`src/rtl/ps2_pkg.sv`:
```
// Shared definitions for the PS/2 frame receiver: state encoding, frame geometry
// and the default inter-edge timeout.
package ps2_pkg;

    typedef enum logic [1:0] {
        IDLE   = 2'd0,
        DATA   = 2'd1,
        PARITY = 2'd2,
        STOP   = 2'd3
    } ps2State_t;

    localparam int FRAME_BITS             = 11;
    localparam int DATA_BITS              = 8;
    localparam int DEFAULT_TIMEOUT_CYCLES = 5000;

    // Odd parity: data plus parity bit must hold an odd number of ones.
    function automatic logic oddParityOk(input logic [7:0] data, input logic parity);
        return ^{data, parity};
    endfunction

endpackage

```
`src/rtl/ps2_timeout_counter.sv`:
```
// Counts clock cycles since the last PS/2 clock edge; expired marks the cycle in
// which the count is about to reach TIMEOUT_CYCLES-1.
module ps2_timeout_counter
    import ps2_pkg::*;
#(
    parameter int TIMEOUT_CYCLES = DEFAULT_TIMEOUT_CYCLES
) (
    input  logic clock,
    input  logic reset,
    input  logic clear,
    input  logic enable,
    output logic expired
);

    localparam int CW = (TIMEOUT_CYCLES > 2) ? $clog2(TIMEOUT_CYCLES) : 2;
    localparam logic [CW-1:0] LAST_BEFORE_LIMIT = CW'(TIMEOUT_CYCLES - 2);

    logic [CW-1:0] count;

    always_ff @(posedge clock) begin
        if (!reset) begin
            count <= '0;
        end else if (clear) begin
            count <= '0;
        end else if (enable) begin
            count <= count + CW'(1);
        end
    end

    // A clear in the same cycle suppresses expiry, so a late edge always wins.
    assign expired = enable && !clear && (count == LAST_BEFORE_LIMIT);

endmodule

```
`src/rtl/ps2_frame_receiver.sv`:
```
// PS/2 device-to-host frame receiver: start, 8 data bits LSB first, odd parity,
// stop. Accepted bytes are held on dataOut until acknowledged.
module ps2_frame_receiver
    import ps2_pkg::*;
#(
    parameter int TIMEOUT_CYCLES = DEFAULT_TIMEOUT_CYCLES
) (
    input  logic       clock,
    input  logic       reset,
    input  logic       ps2ClockFallingEdge,
    input  logic       ps2Data,
    output logic [7:0] dataOut,
    output logic       dataValid,
    input  logic       dataAcknowledge,
    output logic       busy,
    output logic       parityError,
    output logic       frameError,
    output logic       overrun,
    output ps2State_t  debugState
);

    ps2State_t  state, stateNext;
    logic [2:0] bitCount, bitCountNext;
    logic [7:0] shiftReg, shiftNext;
    logic       parityBit, parityNext;
    logic [7:0] dataOutNext;
    logic       validNext;
    logic       parityErrNext, frameErrNext, overrunNext;
    logic       timeoutExpired;

    ps2_timeout_counter #(
        .TIMEOUT_CYCLES(TIMEOUT_CYCLES)
    ) timeoutCounter (
        .clock  (clock),
        .reset  (reset),
        .clear  (ps2ClockFallingEdge || (state == IDLE)),
        .enable (state != IDLE),
        .expired(timeoutExpired)
    );

    // Output handshake: dataValid=1 means dataOut holds an unconsumed byte; the
    // consumer takes it by raising dataAcknowledge in any cycle with dataValid=1,
    // and dataValid drops the next cycle unless a new byte is accepted that cycle.
    always_comb begin
        stateNext     = state;
        bitCountNext  = bitCount;
        shiftNext     = shiftReg;
        parityNext    = parityBit;
        dataOutNext   = dataOut;
        validNext     = dataValid && !dataAcknowledge;
        parityErrNext = 1'b0;
        frameErrNext  = 1'b0;
        overrunNext   = 1'b0;

        case (state)
            IDLE: begin
                if (ps2ClockFallingEdge && !ps2Data) begin
                    stateNext    = DATA;
                    bitCountNext = '0;
                end
            end
            DATA: begin
                if (ps2ClockFallingEdge) begin
                    shiftNext    = {ps2Data, shiftReg[7:1]};
                    bitCountNext = bitCount + 3'd1;
                    if (bitCount == 3'(DATA_BITS - 1)) stateNext = PARITY;
                end else if (timeoutExpired) begin
                    stateNext    = IDLE;
                    frameErrNext = 1'b1;
                end
            end
            PARITY: begin
                if (ps2ClockFallingEdge) begin
                    parityNext = ps2Data;
                    stateNext  = STOP;
                end else if (timeoutExpired) begin
                    stateNext    = IDLE;
                    frameErrNext = 1'b1;
                end
            end
            STOP: begin
                if (ps2ClockFallingEdge) begin
                    stateNext = IDLE;
                    if (!ps2Data) begin
                        frameErrNext = 1'b1;
                    end else if (!oddParityOk(shiftReg, parityBit)) begin
                        parityErrNext = 1'b1;
                    end else if (dataValid && !dataAcknowledge) begin
                        overrunNext = 1'b1;
                    end else begin
                        dataOutNext = shiftReg;
                        validNext   = 1'b1;
                    end
                end else if (timeoutExpired) begin
                    stateNext    = IDLE;
                    frameErrNext = 1'b1;
                end
            end
            default: stateNext = IDLE;
        endcase
    end

    always_ff @(posedge clock) begin
        if (!reset) begin
            state       <= IDLE;
            bitCount    <= '0;
            shiftReg    <= '0;
            parityBit   <= 1'b0;
            dataOut     <= 8'h00;
            dataValid   <= 1'b0;
            busy        <= 1'b0;
            parityError <= 1'b0;
            frameError  <= 1'b0;
            overrun     <= 1'b0;
        end else begin
            state       <= stateNext;
            bitCount    <= bitCountNext;
            shiftReg    <= shiftNext;
            parityBit   <= parityNext;
            dataOut     <= dataOutNext;
            dataValid   <= validNext;
            busy        <= (stateNext != IDLE);
            parityError <= parityErrNext;
            frameError  <= frameErrNext;
            overrun     <= overrunNext;
        end
    end

    assign debugState = state;

endmodule

```
`config.mk`:
```
export PLATFORM = ihp-sg13g2
export DESIGN_NAME = ps2_frame_receiver
export DESIGN_NICKNAME = d
export VERILOG_FILES = /design/src/rtl/ps2_pkg.sv /design/src/rtl/ps2_timeout_counter.sv /design/src/rtl/ps2_frame_receiver.sv
export SDC_FILE = /design/constraint.sdc
export NUM_CORES = 1
export LEC_CHECK = 0
export ABC_AREA = 1
export BUFFER_PORTS_ARGS = -buffer_cell sg13g2_buf_2
export CAP_MARGIN = 20
export CORE_AREA = 35 35 195 119
export CTS_CLUSTER_DIAMETER = 40
export CTS_CLUSTER_SIZE = 6
export DETAILED_ROUTE_END_ITERATION = 7
export DIE_AREA = 0 0 230 154
export PLACE_DENSITY = 0.44
export SYNTH_ARGS = -nofsm -noshare
export SYNTH_HDL_FRONTEND = slang
export SYNTH_HIERARCHICAL = 1
export SYNTH_SLANG_ARGS = --single-unit
```
`constraint.sdc`:
```
create_clock -name clock -period 1.43 [get_ports clock]
set_input_delay 0 -clock clock [delete_from_list [all_inputs] [get_ports clock]]
set_output_delay 0 -clock clock [all_outputs]
set_load 0.02 [all_outputs]
```
==> flow_summary.ini, run 1 <==
[flow_run]
maxCapViolCount = 0

[synthesis]
yosysUniqueCellTypes = 27
syn_inst = 247
avgSynthCellArea_sq_um = 15.3
yosysTopAreaCell = dfrbpq_1
ys_warn_count = 4
syn_area_sq_um = 3770
synth_top_area_frac = 0.519
yosysSeqAreaShare = 0.519
synth_seq_cells = 40
synth_area_leaders = dfrbpq_1 (52%), nand2_1 (5.6%), nor2_1 (5.4%)

[clock_tree]
numClockSinks = 40
root_buffer = buf_8
clock_path_buffers = 2
cts_made_buffers = 9
cts_tree = built
cts_max_level = 3
clk_pin_slew_worst_paths_ns = 0.03
clk_latency_ns = 0.17

[placed_design]
dpl.hpwl_mm = 5.01
io_buffers = 19
placedCellCount = 309
gp_congestion = 0.473

[finish]
multi_input_area_sq_um = 1540
seq_area_sq_um = 1960
utilization = 0.353
nFillCells = 864
area_growth_pct = 18.8
instances_no_fill = 319
antenna_cells = 0
nNetsFinal = 326
final_cell_mix = tiehi (40), dfrbpq_1 (39), inv_1 (32)
layout_commonest_cell = tiehi
drive_gt1_frac = 0.194

[die]
n_tap_cell = 0
core_sq_um = 12700
start_util = 0.297
die_w_um = 230
io_pins = 20
fp.dieH_um = 154
die-area_sq_um = 35400
fp-row-count = 21

[pwr]
seq_power_share = 0.640
intPower_mw = 2.04
p_sw_mw = 0.381
p_clk_frac = 0.308
vdd_drop_max_mv = 9.85
p_total_mw = 2.42
p_comb_frac = 0.052
leakage_nw = 522
switching_share = 0.157
p_per_area_nw_per_um2 = 540

[critical_path]
cp.arrival_ns = 1.37
slowest_delay_ns = 0.20
end_kind = flip-flop
worstSetupStartpointType = flip-flop
critPathKind = reg -> reg
worst_path_most_repeated_cell = inv_1
critPathSlowestCell = dfrbpq_2
path_cells = inv_2, nand2_2, nand2_1, inv_1, nand4_1, nor4_1, inv_1, nor2_2, inv_1, a221oi_1, a21oi_1
crit_path_max_fanout = 5
cp.required_ns = 1.47

[detailed_routing]
ant_nets = 0
totalWireLength_mm = 6.30
via_per_inst = 5.15
vias = 1644
drc = 0
wl_per_cell_um = 19.7
drt_pass1_iterations = 4
initialDrtViolationCount = 55

[sta]
fin_worst_skew_ns = 0.00254
relSlewSlack = 0.906
drv_fanout = 0
setup_viol_count_final = 0
final.setup.tns_ns = 0
worst_slew_pin_slew_ns = 0.237
final_hold_viol_count = 0
period_minus_slack_ns = 1.33
slew_viol_final = 0
finalCritPeriodShare = 0.928
rsz0062_at_grt = no
max_freq_ghz = 0.753

[global_route]
overflow = 0
antenna_found_initial = 0
grt_pass1_wl_mm = 9.96
grt_pass1_vias = 1732
grt.total_usage = 0.0250
grt_max_degree = 9

[outcome]
run_status = complete, no violations

[min_path]
min_path_type = in -> reg
## layer usage
layer / global-route usage / vias up / wire length [um]
Metal5: 0 / - / 0
Metal2: 0.0576 / 697 / 3520
Metal3: 0.0437 / 7 / 2760
Metal4: 0 / 0 / 25
Metal1: - / 940 / -
## sequential cells by signal, summed over array words and instances (netlist names)
register,cells
parityBit,1
dataOut,8
busy,1
shiftReg,8
bitCount,3
parityError,1
debugState,2
dataValid,1
overrun,1
frameError,1
timeoutCounter/count,13
## cell families after synthesis
logic type      count (synthesis)  synth area share
simple gates                  130             0.322
flops                          40             0.519
other cells                     2           0.00385
buf+inv                        44            0.0731
xor+xnor                        4            0.0154
compound gates                 27            0.0663
## power by group through the flow
| stage | combinational [mW] | sequential, mW | clock [mW] |
|---|---|---|---|
| after floorplan | 0.0967 | 1.56 | 0 |
| after global placement | 0.123 | 1.56 | 0 |
| after detailed placement | 0.125 | 1.56 | 0 |
| after CTS | 0.125 | 1.55 | 0.775 |
| after global routing | 0.145 | 1.55 | 0.817 |
| final | 0.126 | 1.55 | 0.745 |
## worst paths after layout
check                 from          end  slack (ns)  depth (start not counted)
max          debugState[0]         busy        0.10                         11
min reg2reg      parityBit    parityBit        0.30                          2
min                ps2Data  shiftReg[7]        0.06                          3
max reg2reg  debugState[0]         busy        0.10                         11
## Yosys cell counts (all sizes together)
master and n:
nand4 12, a221oi 1, buf 8, nand2b 11
dfrbpq 40, nand2 34, o21ai 12, nor2 29
and2 1, tiehi 2, a21oi 14, xnor2 3
nand3 10, nor2b 10, inv 36, nor4 4
xor2 1, or3 1, nor3 18
## worst max-delay path, delay by kind of cell, from the launching register on
family / cells / cell delay [ns]
simple gates: 5 / 0.47
buf+inv: 4 / 0.24
compound gates: 2 / 0.29
flops: 1 / 0.20
## area by class of cell
type | instances | area share
clock buffers | 9 | 0.0473
inverters | 36 | 0.0453
multi-input cells | 161 | 0.344
flip-flops and latches | 40 | 0.437
tie cells | 40 | 0.0648
repair buffers | 33 | 0.0611
## timing repair
action	4_1_cts	5_1_grt
hold buffers	0	0
endpoints found under the setup margin	0	3
resized for setup	0	5
setup buffers	0	1
## stage by stage
step / hold slack (ns) / setup WS (ns) / area, sq um
after floorplan: 0.114 / 0.119 / 4050
after global placement: 0.238 / 0.140 / 4240
after detailed placement: 0.240 / 0.0643 / 4240
after CTS: 0.0491 / 0.0490 / 4450
after global routing: 0.0588 / 0.00834 / 4480
final: 0.0553 / 0.102 / 4480
No activity file was read; power rests on OpenSTA's default activity.
==> run 2, diff against run 1 <==
Settings changed: CORE_AREA 35 35 195 119 to 18 18 178 102, DIE_AREA 0 0 230 154 to 0 0 196 120.
==> run 2 against run 1 <==
Against the previous run: routed wire length down 7.2%; register-to-register slack better by 0.02 ns; flip-flop and latch count unchanged; setup slack better by 0.025 ns; die area down 34%; global-route usage up 1.2 points; critical path depth unchanged; worst hold slack worse by 0.0011 ns; largest cell class unchanged.
==> flow_summary.ini, run 2 (same netlist as run 1, synthesis figures left out) <==
[placed_design]
post-place-ws_ns = -0.107
placed_area_sq_um = 4240
dpl.hpwl_mm = 4.59
gp_congestion = 0.459
io_buffers = 19

[outcome]
run_status = complete, no violations

[detailed_routing]
initialDrtViolationCount = 32
wl_per_cell_um = 18.3
drc = 0
drt_pass1_iterations = 4
via_per_inst = 5.19
vias = 1655
totalWireLength_mm = 5.85
ant_nets = 0

[critical_path]
r2r_start = debugState[1]
cp.required_ns = 1.47
critPathKind = reg -> reg
worstSetupStartpointType = flip-flop
end_kind = flip-flop
crit_path_max_fanout = 5
cp.arrival_ns = 1.34
critPathLaunch = debugState[1]

[sta]
worst_slew_pin_slew_ns = 0.239
final.setup.tns_ns = 0
slew_viol_final = 0
fin_worst_skew_ns = 0.00118
setup_viol_count_final = 0
relSlewSlack = 0.905
finalCritPeriodShare = 0.911
setup_ws_ns = 0.127
drv_fanout = 0
rsz0062_at_grt = yes
period_minus_slack_ns = 1.30
final_hold_viol_count = 0
max_freq_ghz = 0.768

[finish]
reg_top3 = timeoutCounter/count (13), dataOut (8), shiftReg (8)
utilization = 0.356
nNetsFinal = 326
drive_gt1_frac = 0.207
regMostFlops = timeoutCounter/count
nFillCells = 845
design_area_sq_um = 4510
layout_commonest_cell = tiehi
final_cell_mix = tiehi (40), dfrbpq_1 (38), inv_1 (31)
area_growth_pct = 19.4
antenna_cells = 0
largest_reg_flops = 13

[clock_tree]
numClockSinks = 40
root_buffer = buf_8
clk_latency_ns = 0.17
clock_path_buffers = 2
cts_max_level = 3
cts_made_buffers = 9
ctsHoldBuffers = 0
cts_tree = built
clk_pin_slew_worst_paths_ns = 0.03

[pwr]
p_comb_frac = 0.054
intPower_mw = 2.04
vdd_drop_max_mv = 8.52
p_clk_frac = 0.307
leakage_nw = 521
p_per_area_nw_per_um2 = 538
p_sw_mw = 0.381
switching_share = 0.157
seq_power_share = 0.639

[die]
fp.dieH_um = 120
die_w_um = 196
n_tap_cell = 0
start_util = 0.298
io_pins = 20
core_sq_um = 12700
die-area_sq_um = 23500
fp-row-count = 21

[min_path]
hold_start = ps2Data
min_path_type = in -> reg

[global_route]
grt_pass1_wl_mm = 9.89
grtUsagemetal2 = 0.0888
grt_max_degree = 9
grtUsagemetal3 = 0.0630
overflow = 0
grt.busiest_layer = Metal2
grt.total_usage = 0.0371
grt_pass1_vias = 1722
use_metal4 = 0
antenna_found_initial = 0

[flow_run]
maxCapViolCount = 0
run 2: layout make-up:
type / instances / area [sq um] / share of cell area
Tie cell: 40 / 290 / 0.0644
Timing Repair Buffer: 33 / 281 / 0.0624
Inverter: 36 / 205 / 0.0455
Multi-Input combinational cell: 161 / 1550 / 0.345
Clock buffer: 9 / 212 / 0.0471
Sequential cell: 40 / 1960 / 0.436
run 2: layer usage:
layer	vias up	wire length, um
Metal2	710	3120
Metal3	8	2710
Metal4	0	15
Metal1	937	-
Metal5	-	0
run 2: what timing repair did:
| action | in CTS | in global routing |
|---|---|---|
| setup buffers | 0 | 1 |
| cloned | 0 | 0 |
| resized for setup | 4 | 4 |
| pin swaps | 4 | 3 |
| endpoints found under the setup margin | 3 | 11 |
run 2: per-stage QoR:
step	instances	hold slack, ns	power [mW]
after global placement	309	0.230	1.69
after CTS	318	0.0395	2.45
after detailed placement	309	0.227	1.69
final	319	0.0542	2.42
after global routing	319	0.0667	2.52
after floorplan	285	0.114	1.66
run 2: worst paths after layout:
| kind | to | slack, ns | cells after the start |
|---|---|---|---|
| max | busy | 0.13 | 11 |
| min | shiftReg[7] | 0.05 | 3 |
| max reg2reg | busy | 0.13 | 11 |
| min reg2reg | timeoutCounter/count[11] | 0.30 | 2 |
run 2: critical path, stage by stage (launching register included):
cell	delay, ns
dfrbpq_2	0.21
inv_2	0.05
nand2_2	0.05
nand2_1	0.06
inv_1	0.05
nand4_1	0.13
nor4_2	0.15
inv_2	0.06
nor2_2	0.07
inv_1	0.04
a221oi_1	0.20
a21oi_1	0.11
run 2: power groups by stage:
stage          clock network [mW]  logic (mW)  registers, mW
3_3_place_gp                    0       0.127           1.56
4_1_cts                     0.774       0.130           1.55
2_1_floorplan                   0      0.0967           1.56
5_1_grt                     0.818       0.150           1.55
3_5_place_dp                    0       0.129           1.56
6_report                    0.743       0.130           1.55
